--- src/rtl/seq_detector_pkg.sv ---
// Shared defaults, types and helpers for the parametrised serial sequence detector.
// No logic; constants and a pure function only.
// Imported by seq_detector_param and seqdet_hist.
package seq_detector_pkg;

    localparam int          DEF_PAT_LEN = 4;
    localparam logic [31:0] DEF_PATTERN = 32'h0000_000B;   // 4'b1011, MSB received first
    localparam int          DEF_CNT_W   = 8;

    // Largest supported pattern length; fill must be able to hold 0..MAX_PAT_LEN.
    localparam int MAX_PAT_LEN = 32;

    typedef logic [$clog2(MAX_PAT_LEN+1)-1:0] fill_t;

    // Saturating increment: stays at max_v once reached, never wraps.
    function automatic logic [31:0] sat_inc(input logic [31:0] cnt, input logic [31:0] max_v);
        return (cnt >= max_v) ? max_v : cnt + 32'd1;
    endfunction

endpackage

--- src/rtl/seqdet_hist.sv ---
// History shift register plus saturating count of bits received since reset/flush.
// Latency: hist and fill update on the clock edge after shift/flush.
// No backpressure: shift is taken every cycle it is high; flush only clears fill.
module seqdet_hist
    import seq_detector_pkg::*;
#(
    parameter int PAT_LEN = DEF_PAT_LEN
)
(
    input  logic               clk,
    input  logic               rst,
    input  logic               i,
    input  logic               shift,
    input  logic               flush,
    output logic [PAT_LEN-1:0] hist,
    output fill_t              fill,
    output logic               full
);

    localparam fill_t FILL_MAX = fill_t'(PAT_LEN);

    // Shift the new bit in at the LSB; fill counts up to PAT_LEN, flush restarts it.
    // Flush keeps hist so a shift in the same cycle still lands.
    always_ff @(posedge clk) begin
        if (rst) begin
            hist <= '0;
            fill <= '0;
        end else begin
            if (shift) begin
                hist <= {hist[PAT_LEN-2:0], i};
            end
            if (flush) begin
                fill <= '0;
            end else if (shift && (fill != FILL_MAX)) begin
                fill <= fill + fill_t'(1);
            end
        end
    end

    // The window is complete once the next shifted bit arrives.
    assign full = (fill >= (FILL_MAX - fill_t'(1)));

endmodule

--- src/rtl/seq_detector_param.sv ---
// Serial pattern detector: registered one-cycle match pulse and saturating match count.
// Latency: out and match_cnt reflect an accepted bit one clk later.
// No backpressure: bits are qualified by i_valid && en; SEQDET_CFG_EN adds a runtime pattern load.
module seq_detector_param
    import seq_detector_pkg::*;
#(
    parameter int                 PAT_LEN = DEF_PAT_LEN,
    parameter logic [PAT_LEN-1:0] PATTERN = PAT_LEN'(DEF_PATTERN),
    parameter int                 OVERLAP = 1,
    parameter int                 CNT_W   = DEF_CNT_W
)
(
    input  logic               clk,
    input  logic               rst,
    input  logic               i,
    input  logic               i_valid,
    input  logic               en,
    input  logic               clr_cnt,
`ifdef SEQDET_CFG_EN
    input  logic               cfg_we,
    input  logic [PAT_LEN-1:0] cfg_pat,
`endif
    output logic               out,
    output logic [CNT_W-1:0]   match_cnt,
    output logic               busy
);

    localparam logic [31:0] CNT_MAX = (CNT_W >= 32) ? 32'hFFFF_FFFF
                                                    : ((32'd1 << CNT_W) - 32'd1);

    logic               accept;
    logic               match;
    logic               flush;
    logic               cfg_load;
    logic               full;
    fill_t              fill;
    logic [PAT_LEN-1:0] hist;
    logic [PAT_LEN-1:0] hist_nxt;
    logic [PAT_LEN-1:0] pat_cur;

`ifdef SEQDET_CFG_EN
    logic [PAT_LEN-1:0] pat_q;

    // Runtime pattern register; the new value is used from the following cycle.
    always_ff @(posedge clk) begin
        if (rst) begin
            pat_q <= PATTERN;
        end else if (cfg_we) begin
            pat_q <= cfg_pat;
        end
    end

    assign cfg_load = cfg_we;
    assign pat_cur  = pat_q;
`else
    assign cfg_load = 1'b0;
    assign pat_cur  = PATTERN;
`endif

    assign accept   = i_valid && en;
    assign hist_nxt = {hist[PAT_LEN-2:0], i};

    // A pattern load restarts the window and masks any match in that cycle.
    assign match = accept && full && (hist_nxt == pat_cur) && !cfg_load;
    assign flush = cfg_load || ((OVERLAP == 0) && match);

    seqdet_hist #(
        .PAT_LEN (PAT_LEN)
    ) u_hist (
        .clk   (clk),
        .rst   (rst),
        .i     (i),
        .shift (accept),
        .flush (flush),
        .hist  (hist),
        .fill  (fill),
        .full  (full)
    );

    // Registered match pulse.
    always_ff @(posedge clk) begin
        if (rst) begin
            out <= 1'b0;
        end else begin
            out <= match;
        end
    end

    // Saturating match counter; a clear in a match cycle still counts that match.
    always_ff @(posedge clk) begin
        if (rst) begin
            match_cnt <= '0;
        end else if (clr_cnt) begin
            match_cnt <= match ? CNT_W'(1) : '0;
        end else if (match) begin
            match_cnt <= CNT_W'(sat_inc(32'(match_cnt), CNT_MAX));
        end
    end

    // Partial history is held whenever bits have been collected and no pulse is showing.
    assign busy = (fill != '0) && !out;

endmodule
--- config.mk ---
export PLATFORM = ihp-sg13g2
export DESIGN_NAME = seq_detector_param
export DESIGN_NICKNAME = d
export VERILOG_FILES = /design/src/rtl/seq_detector_pkg.sv /design/src/rtl/seqdet_hist.sv /design/src/rtl/seq_detector_param.sv
export SDC_FILE = /design/constraint.sdc
export NUM_CORES = 1
export LEC_CHECK = 0
export ABC_CLOCK_PERIOD_IN_PS = 900
export BUFFER_PORTS_ARGS = -buffer_cell sg13g2_buf_2
export CAP_MARGIN = 20
export CORE_AREA = 18 18 81 84
export CTS_CLUSTER_DIAMETER = 50
export DETAILED_ROUTE_END_ITERATION = 12
export DIE_AREA = 0 0 99 102
export PLACE_DENSITY = 0.7
export SYNTH_ARGS = -nofsm -noshare
export SYNTH_HDL_FRONTEND = slang
export SYNTH_SLANG_ARGS = --single-unit
--- constraint.sdc ---
create_clock -name clk -period 0.9 [get_ports clk]
set_input_delay 0.18 -clock clk [delete_from_list [all_inputs] [get_ports clk]]
set_output_delay 0.18 -clock clk [all_outputs]
set_load 0.01 [all_outputs]
==> results of run 1 <==
metal layers:
metal | wire, microns | vias to the layer above | global-route usage
Metal1 | - | 541 | -
Metal2 | 2110 | 445 | 0.140
Metal3 | 1450 | 16 | 0.0836
Metal4 | 71 | 0 | 0
Metal5 | 0 | - | 0
repair_timing:
| item | in CTS | in global routing |
|---|---|---|
| cloned | 0 | 0 |
| resized for setup | 6 | 8 |
| endpoints found under the setup margin | 7 | 11 |
| setup buffers | 6 | 3 |
| pin swaps | 7 | 5 |
logic make-up (layout without fill, tap and decap cells):
kind of cell / after synthesis / after routing / synth area share
AO/OA/AOI/OAI: 15 / 15 / 0.0917
XOR/XNOR: 5 / 5 / 0.0403
buffers and inverters: 8 / 63 / 0.0272
flip-flops: 18 / 18 / 0.490
other: 1 / 18 / 0.00403
AND/OR/NAND/NOR: 65 / 65 / 0.347
placed cells by master, fill, tap and decap left out:
| master | instances |
|---|---|
| a22oi_1 | 2 |
| nor4_2 | 2 |
| nor3_1 | 5 |
| and2_1 | 4 |
| buf_2 | 24 |
| nor2_1 | 10 |
| nand2b_2 | 1 |
| and3_1 | 2 |
| nand2_2 | 4 |
| a21oi_2 | 2 |
| nand2b_1 | 1 |
| nor4_1 | 2 |
| xnor2_1 | 1 |
| nor3_2 | 1 |
| or3_2 | 1 |
| nand2_1 | 14 |
| a21o_1 | 1 |
| buf_8 | 1 |
| dfrbpq_2 | 3 |
| nand4_1 | 5 |
| inv_1 | 8 |
| a221oi_1 | 4 |
| a21oi_1 | 5 |
| buf_1 | 30 |
| nand3_1 | 7 |
| and4_1 | 4 |
| xor2_1 | 4 |
| o21ai_1 | 1 |
| or2_1 | 1 |
| dfrbpq_1 | 15 |
| tiehi | 18 |
| and3_2 | 1 |
cell usage after synthesis:
| library cell | number | share of area |
|---|---|---|
| nand2b_2 | 1 | 0.0081 |
| nor4_2 | 1 | 0.012 |
| and4_1 | 4 | 0.032 |
| nor3_2 | 1 | 0.0091 |
| nor3_1 | 5 | 0.025 |
| xor2_1 | 4 | 0.032 |
| buf_2 | 1 | 0.0050 |
| and3_1 | 3 | 0.021 |
| o21ai_1 | 1 | 0.0050 |
| inv_1 | 6 | 0.018 |
| nand2_2 | 2 | 0.012 |
| or3_2 | 1 | 0.0081 |
| a21o_1 | 1 | 0.0071 |
| buf_1 | 1 | 0.0040 |
| and2_1 | 4 | 0.020 |
| xnor2_1 | 1 | 0.0081 |
| a221oi_1 | 4 | 0.032 |
| nand2_1 | 16 | 0.065 |
| a21oi_1 | 7 | 0.035 |
| tiehi | 1 | 0.0040 |
| nand4_1 | 5 | 0.030 |
| or2_1 | 1 | 0.0050 |
| nor4_1 | 3 | 0.018 |
| a22oi_1 | 2 | 0.012 |
| nor2_1 | 10 | 0.040 |
| nand3_1 | 7 | 0.035 |
| dfrbpq_1 | 18 | 0.49 |
| nand2b_1 | 1 | 0.0050 |
metrics by stage:
step	instance area, sq um	setup TNS (ns)	hold WS (ns)
after floorplan	1920	0	0.239
after global placement	2230	-0.268	0.296
final	2410	-0.414	0.218
after global routing	2410	-1.21	0.210
after CTS	2350	-0.296	0.219
after detailed placement	2230	-0.435	0.302
path summary, 6_finish.rpt:
path                                     start        endpoint  slack, ns  cells past startpoint
worst max-delay path            u_hist.fill[5]            busy      -0.10                      4
worst min-delay path                       rst  u_hist.hist[2]       0.22                      3
worst max register to register  u_hist.fill[0]    match_cnt[5]      -0.05                      5
worst min register to register  u_hist.hist[2]  u_hist.hist[2]       0.32                      2
report_power, final:
group / internal, mW / total (mW) / switching, mW
Clock: 0.117 / 0.302 / 0.184
Sequential: 1.08 / 1.09 / 0.00338
Combinational: 0.0247 / 0.0653 / 0.0405
worst register-to-register path: stages (launching register included):
cell      delay [ns]
dfrbpq_1        0.22
a21oi_1         0.11
nand2_2         0.10
buf_1           0.11
nand4_1         0.10
a221oi_1        0.18
registers in the layout, indices dropped and copies added, names as in the netlist:
register	count
out	1
u_hist.fill	6
u_hist.hist	3
match_cnt	8
layout make-up:
cell class / count / area, sq um / area share
Timing Repair Buffer: 50 / 414 / 0.172
Inverter: 6 / 32.7 / 0.0135
Sequential cell: 18 / 887 / 0.368
Tie cell: 18 / 131 / 0.0542
Clock inverter: 2 / 10.9 / 0.00451
Multi-Input combinational cell: 85 / 891 / 0.369
Clock buffer: 5 / 45.4 / 0.0188
==> run_results.csv, run 1 <==
group,metric,value,unit
floorplanning,die_h,102,microns
floorplanning,ios,16,
global_route,grtUsageTotal,0.0544,
floorplanning,die_x,99,microns
sta,setup_violations,9,
finish,nets,190,
worst_setup_path,crit_family,"flip-flops",
power_and_ir_drop,p_leak,107,nW
power_and_ir_drop,p_per_area,603,mW/mm^2
sta,worst_pin_slew,0.187,ns
global_route,grt_max_degree,9,
place,dp_hpwl,2630,microns
worst_hold_path,hp-class,"in2reg",
place,place.gp.congestion,0.458,
worst_setup_path,cp_max_fo,2,
cts,clk_pin_slew_worst_paths,0.06,ns
place,dp_slack,-0.0766,ns
cts,clock_sinks,18,
routing,drc_errors,0,
worst_setup_path,worstSetupEndpointType,"primary output",
cts,holdBufCountCts,0,
global_route,grt_first_pass_wirelength,5980,microns
global_route,antenna_found_initial,0,
floorplanning,num_tap_cells,0,
global_route,overflow,0,
place,dp_cells,168,
synthesis,yosys_warnings,1,
finish,drive_gt1_frac,0.217,
cts,ctsLongestPathBuffers,2,
synthesis,syn_area,0.00180,sq mm
finish,n_antenna_cell,0,
synthesis,ys_types,28,
sta,fmax,0.997,GHz
sta,skew,0.0115,ns
worst_setup_path,cp_slowest_cell,"dfrbpq_2",
synthesis,avgSynthCellArea,16.1,sq um
synthesis,postSynthCellCount,112,
cts,clock_latency,0.19,ns
floorplanning,start_util,0.449,
sta,post-route-min-period,1.00,ns
floorplanning,fp-row-count,17,
routing,via_per_inst,5.45,
sta,slew_viol_final,0,
finish,final_cells,184,
finish,area_growth,34.0,%
power_and_ir_drop,peakVddDrop,3.95,mV
cts,cts_root_buf,"buf_2",
worst_setup_path,path_buf_inv,2,
sta,rsz0062_at_grt,"true",
cts,htreeDepth,2,
sta,hold_violations,0,
routing,drt_pass1_iterations,4,
sta,drv_fanout,0,
worst_setup_path,worst-endpoint-required,0.72,ns
sta,setup_ws,-0.103,ns
cts,cts_tree,"done",
place,io_buffers,15,
sta,slew-limit-headroom,0.925,
global_route,grt_pass1_vias,1028,
finish,fill_cells,227,
cts,cts_buffers,5,
outcome,violations,"negative setup slack",
routing,totalWireLength,3630,microns
worst_setup_path,crit_chain,"buf_8 > nor4_2 > a21oi_1 > buf_2",
worst_setup_path,slowest_delay,0.20,ns
routing,vias,1002,
floorplanning,dieArea,0.0101,sq mm
synthesis,ys_seq_elements,18,
outcome,status,"complete, but fails checks",
synthesis,ys_seq_area_frac,0.490,
floorplanning,core,0.00401,sq mm
worst_setup_path,critPathLaunchType,"flop",
run,cap_violations,0,
sta,min_period_over_period,1.11,
finish,final_core_util,0.601,
routing,wire_per_inst,19.7,microns
worst_setup_path,worstSetupPathType,"reg2out",
worst_setup_path,worstPathArrival,0.82,ns
power_and_ir_drop,power,1.45,mW
routing,drt_iter0_drc,88,
routing,postRouteAntennaNets,0,
Note: power is estimated with default switching activity, not from simulation.
==> run 2, diff against run 1 <==
--- a/config.mk
+++ b/config.mk
@@ -13,6 +13,7 @@
 export DETAILED_ROUTE_END_ITERATION = 12
 export DIE_AREA = 0 0 99 102
 export PLACE_DENSITY = 0.7
+export RECOVER_POWER = 100
 export SYNTH_ARGS = -nofsm -noshare
 export SYNTH_HDL_FRONTEND = slang
 export SYNTH_SLANG_ARGS = --single-unit
==> run 2 against run 1 <==
- the flow still finishes with violations (negative setup slack)
- combinational power is 1% lower
- sequential cell count stayed put
- largest power group unchanged
- critical path type unchanged
- critical path depth stayed put
- worst hold slack better by 0.0073 ns
==> run_results.csv, run 2 (synthesis gave the netlist of run 1 again) <==
group,metric,value,unit
outcome,status,"complete, but fails checks",
outcome,violations,"negative setup slack",
routing,drc_errors,0,
cts,clock_sinks,18,
place,dp_hpwl,2630,microns
cts,ctsLongestPathBuffers,2,
finish,nets,190,
floorplanning,start_util,0.449,
worst_setup_path,rr_worst_depth,5,
worst_hold_path,hp-class,"in2reg",
finish,n_antenna_cell,0,
sta,setup_ws,-0.0971,ns
sta,fmax,1.00,GHz
global_route,grt_max_degree,9,
power_and_ir_drop,peakVddDrop,3.94,mV
worst_setup_path,critPathLaunchType,"flop",
finish,largestRegisters,"match_cnt x8, u_hist.fill x6, u_hist.hist x3",
floorplanning,num_tap_cells,0,
finish,top_register,"match_cnt",
floorplanning,fp-row-count,17,
finish,layout_commonest_cell,"buf_1",
cts,htreeDepth,2,
cts,clock_latency,0.19,ns
finish,final_core_util,0.596,
sta,hold_violations,0,
finish,final_cells,184,
cts,clk_pin_slew_worst_paths,0.06,ns
worst_setup_path,worstPathArrival,0.82,ns
routing,dr_wl_metal3,1470,microns
finish,area_growth,32.8,%
worst_setup_path,worstSetupEndpointType,"primary output",
place,dp_cells,168,
routing,wl_metal2,2060,microns
finish,layout_common_cells,"buf_1, tiehi, dfrbpq_1",
finish,drive_gt1_frac,0.158,
worst_setup_path,crit_start,"u_hist.fill[5]",
routing,wl_metal4,66,microns
sta,slew_viol_final,0,
floorplanning,die_h,102,microns
sta,post-route-min-period,0.997,ns
sta,slew-limit-headroom,0.924,
finish,largest_reg_flops,8,
sta,rsz0062_at_grt,"true",
global_route,grt_pass1_vias,1028,
global_route,overflow,0,
sta,worst_pin_slew,0.190,ns
worst_hold_path,holdCritStartpoint,"rst",
routing,wire_per_inst,19.6,microns
place,place.gp.congestion,0.458,
sta,drv_fanout,0,
floorplanning,ios,16,
worst_hold_path,whs_path_depth,3,
run,cap_violations,0,
sta,whs,0.226,ns
worst_setup_path,worstSetupPathType,"reg2out",
global_route,antenna_found_initial,0,
routing,totalWireLength,3600,microns
worst_hold_path,min_to,"u_hist.hist[2]",
power_and_ir_drop,p_leak,107,nW
cts,cts_buffers,5,
routing,vias,1009,
worst_setup_path,reg2reg_from,"u_hist.fill[0]",
cts,cts_tree,"done",
routing,drt_iter0_drc,80,
routing,drt_pass1_iterations,4,
routing,via_per_inst,5.48,
sta,skew,0.0117,ns
worst_setup_path,worst-endpoint-required,0.72,ns
floorplanning,die_x,99,microns
floorplanning,dieArea,0.0101,sq mm
global_route,grtUsageTotal,0.0544,
sta,min_period_over_period,1.11,
routing,postRouteAntennaNets,0,
worst_setup_path,r2r_end,"match_cnt[5]",
sta,finalSetupTns,-0.415,ns
cts,cts_root_buf,"buf_2",
worst_setup_path,rrSetupSlack,-0.06,ns
cts,holdBufCountCts,0,
global_route,grt_first_pass_wirelength,5980,microns
power_and_ir_drop,p_per_area,608,mW/mm^2
sta,setup_violations,9,
place,io_buffers,15,
worst_setup_path,cp_max_fo,2,
floorplanning,core,0.00401,sq mm
-- run 2: where the power goes --
| part | switching, mW | total [mW] | internal (mW) |
|---|---|---|---|
| Sequential | 0.00347 | 1.09 | 1.08 |
| Combinational | 0.0404 | 0.0645 | 0.0240 |
| Clock | 0.184 | 0.302 | 0.117 |
| Total | 0.228 | 1.45 | 1.22 |
-- run 2: worst max path at each step --
stage / to / cells after the start / slack (ns)
global placement: match_cnt[6] / 5 / -0.07
detailed placement: match_cnt[4] / 5 / -0.08
CTS: busy / 4 / -0.09
global route: busy / 4 / -0.19
floorplan: match_cnt[6] / 5 / 0.01
finish: busy / 4 / -0.1
-- run 2: critical path, cell delays in order, from the launching register on --
cell      delay, ns
dfrbpq_2       0.20
buf_8          0.08
nor4_2         0.16
a21oi_1        0.10
buf_2          0.10
-- run 2: metal layers --
layer | part of all wire | GRT usage
Metal2 | 0.57 | 0.140
Metal3 | 0.41 | 0.0836
Metal4 | 0.018 | 0
Metal5 | 0 | 0
-- run 2: per-stage QoR --
| step | worst slack (ns) | total power, mW | area (sq um) |
|---|---|---|---|
| 3_3_place_gp | -0.0689 | 1.16 | 2230 |
| 4_1_cts | -0.0941 | 1.46 | 2350 |
| 5_1_grt | -0.187 | 1.51 | 2390 |
| 3_5_place_dp | -0.0766 | 1.16 | 2230 |
| 2_1_floorplan | 0.0137 | 1.14 | 1920 |
| 6_report | -0.0971 | 1.45 | 2390 |
-- run 2: layout make-up --
type / instances / area, sq um
timing repair buffer: 50 / 397
fill: 235 / 1620
multi-input combinational: 85 / 887
clock inverter: 2 / 10.9
inverter: 6 / 32.7
clock buffer: 5 / 45.4
sequential: 18 / 885
tie: 18 / 131
-- run 2: what timing repair did --
item                                    in CTS  in global routing
endpoints found under the setup margin       7                 11
pin swaps                                    7                  5
resized for setup                            6                  8
setup buffers                                6                  3
==> run 3, diff against run 2 <==
==> constraint.sdc (replaced) <==
create_clock -name clk -period 0.9 [get_ports clk]
set_input_delay 0.18 -clock clk [delete_from_list [all_inputs] [get_ports clk]]
set_output_delay 0.18 -clock clk [all_outputs]
set_load 0.05 [all_outputs]
==> run 3 against run 2 <==
- the run still ends with negative setup slack unresolved
- register-to-register slack lost 0.06 ns
- sequential cell count is the same
- via count grew 1.1%
- die area is the same
- critical endpoint unchanged
- largest cell class unchanged
- largest power group unchanged
==> run_results.csv, run 3 (synthesis gave the netlist of run 1 again) <==
group,metric,value,unit
sta,fmax,0.946,GHz
global_route,antenna_found_initial,0,
place,dp_hpwl,2620,microns
sta,hold_violations,0,
place,place.gp.congestion,0.460,
cts,cts_buffers,5,
routing,vias,1020,
finish,area_growth,37.4,%
worst_setup_path,crit_path_end,"busy",
finish,largestRegisters,"match_cnt x8, u_hist.fill x6, u_hist.hist x3",
finish,register_area,893,sq um
sta,drv_fanout,0,
sta,post-route-min-period,1.06,ns
run,cap_violations,0,
worst_setup_path,worstSetupEndpointType,"primary output",
global_route,grt_max_degree,9,
sta,setup_violations,11,
finish,n_antenna_cell,0,
routing,wire_per_inst,20.3,microns
worst_hold_path,hp-class,"in2reg",
floorplanning,dieArea,0.0101,sq mm
routing,drt_pass1_iterations,4,
global_route,grt_pass1_vias,995,
global_route,overflow,0,
floorplanning,core,0.00401,sq mm
finish,layout_commonest_cell,"buf_1",
finish,finalInstanceArea,0.00247,sq mm
worst_setup_path,rr_worst_depth,6,
power_and_ir_drop,peakVddDrop,3.48,mV
sta,skew,0.0132,ns
power_and_ir_drop,p_per_area,600,mW/mm^2
sta,min_period_over_period,1.17,
worst_hold_path,holdCritStartpoint,"rst",
worst_setup_path,cp_max_fo,2,
worst_setup_path,crit_start,"u_hist.fill[5]",
finish,largest_reg_flops,8,
worst_setup_path,worstPathArrival,0.88,ns
worst_setup_path,r2r_end,"match_cnt[5]",
cts,clock_sinks,18,
routing,drc_errors,0,
outcome,violations,"negative setup slack",
worst_setup_path,worst-endpoint-required,0.72,ns
worst_setup_path,rrSetupSlack,-0.12,ns
floorplanning,die_x,99,microns
floorplanning,die_h,102,microns
floorplanning,num_tap_cells,0,
place,dp_cells,167,
cts,holdBufCountCts,0,
cts,clk_pin_slew_worst_paths,0.06,ns
cts,ctsLongestPathBuffers,2,
floorplanning,start_util,0.449,
worst_setup_path,critPathLaunchType,"flop",
sta,worst_pin_slew,0.221,ns
worst_setup_path,worstSetupPathType,"reg2out",
floorplanning,fp-row-count,17,
finish,fill_cells,235,
finish,drive_gt1_frac,0.218,
place,io_buffers,15,
routing,postRouteAntennaNets,0,
outcome,status,"complete, but fails checks",
finish,top_register,"match_cnt",
cts,cts_root_buf,"buf_2",
worst_hold_path,whs_path_depth,3,
sta,rsz0062_at_grt,"true",
global_route,grtUsageTotal,0.0548,
sta,setup_ws,-0.157,ns
finish,multi_input_area,907,sq um
routing,via_per_inst,5.43,
place,dp_slack,-0.103,ns
finish,layout_common_cells,"buf_1, tiehi, buf_2",
global_route,grt_first_pass_wirelength,5990,microns
routing,totalWireLength,3810,microns
power_and_ir_drop,p_leak,103,nW
cts,clock_latency,0.20,ns
floorplanning,ios,16,
finish,final_cells,188,
finish,nets,193,
cts,htreeDepth,2,
sta,slew_viol_final,0,
worst_setup_path,reg2reg_from,"u_hist.fill[0]",
routing,drt_iter0_drc,92,
place,dpl_cell_area,0.00224,sq mm
sta,slew-limit-headroom,0.912,
cts,cts_tree,"done",
-- run 3: cell types whose count changed in the layout (fill, tap and decap cells not counted), sizes merged --
cell and delta:
buf +4
-- run 3: what timing repair did --
action / in CTS / in global routing
resized for setup: 12 / 7
setup buffers: 10 / 5
setup endpoints to repair: 8 / 12
pin swaps: 12 / 7
-- run 3: where the power goes --
part / internal [mW] / switching [mW]
sequential: 1.08 / 0.00438
clock: 0.130 / 0.186
combinational: 0.0311 / 0.0483
-- run 3: per-stage QoR --
step	TNS, ns	utilization	power (mW)	hold WS, ns
floorplan	-0.0119	-	1.14	0.239
global placement	-0.344	0.557	1.17	0.302
detailed placement	-0.590	0.557	1.17	0.313
CTS	-0.255	0.605	1.49	0.225
global route	-1.56	0.617	1.53	0.222
finish	-0.699	0.617	1.48	0.230
-- run 3: layer usage --
metal,track usage,up-vias,wire [microns]
Metal2,0.142,456,2190
Metal1,-,546,-
Metal3,0.0810,18,1470
Metal4,0.00188,0,152
Metal5,0,-,0
-- run 3: worst min-delay path by stage --
stage,end,slack [ns]
after floorplan,out,0.24
after CTS,out,0.23
after global placement,u_hist.hist[2],0.30
after detailed placement,u_hist.hist[2],0.31
after global routing,out,0.22
final,u_hist.hist[2],0.23
-- run 3: area by class of cell --
class | count | share of cell area
flip-flops and latches | 18 | 0.361
clock buffers | 6 | 0.0213
multi-input cells | 85 | 0.367
repair buffers | 53 | 0.180
inverters | 6 | 0.0132
clock inverters | 2 | 0.00440
tie cells | 18 | 0.0528
-- run 3: worst max-delay path, stage by stage, from the launching register on --
cell and delay (ns):
dfrbpq_2 0.21, buf_8 0.08, nor4_2 0.19, a21oi_2 0.11, buf_8 0.11
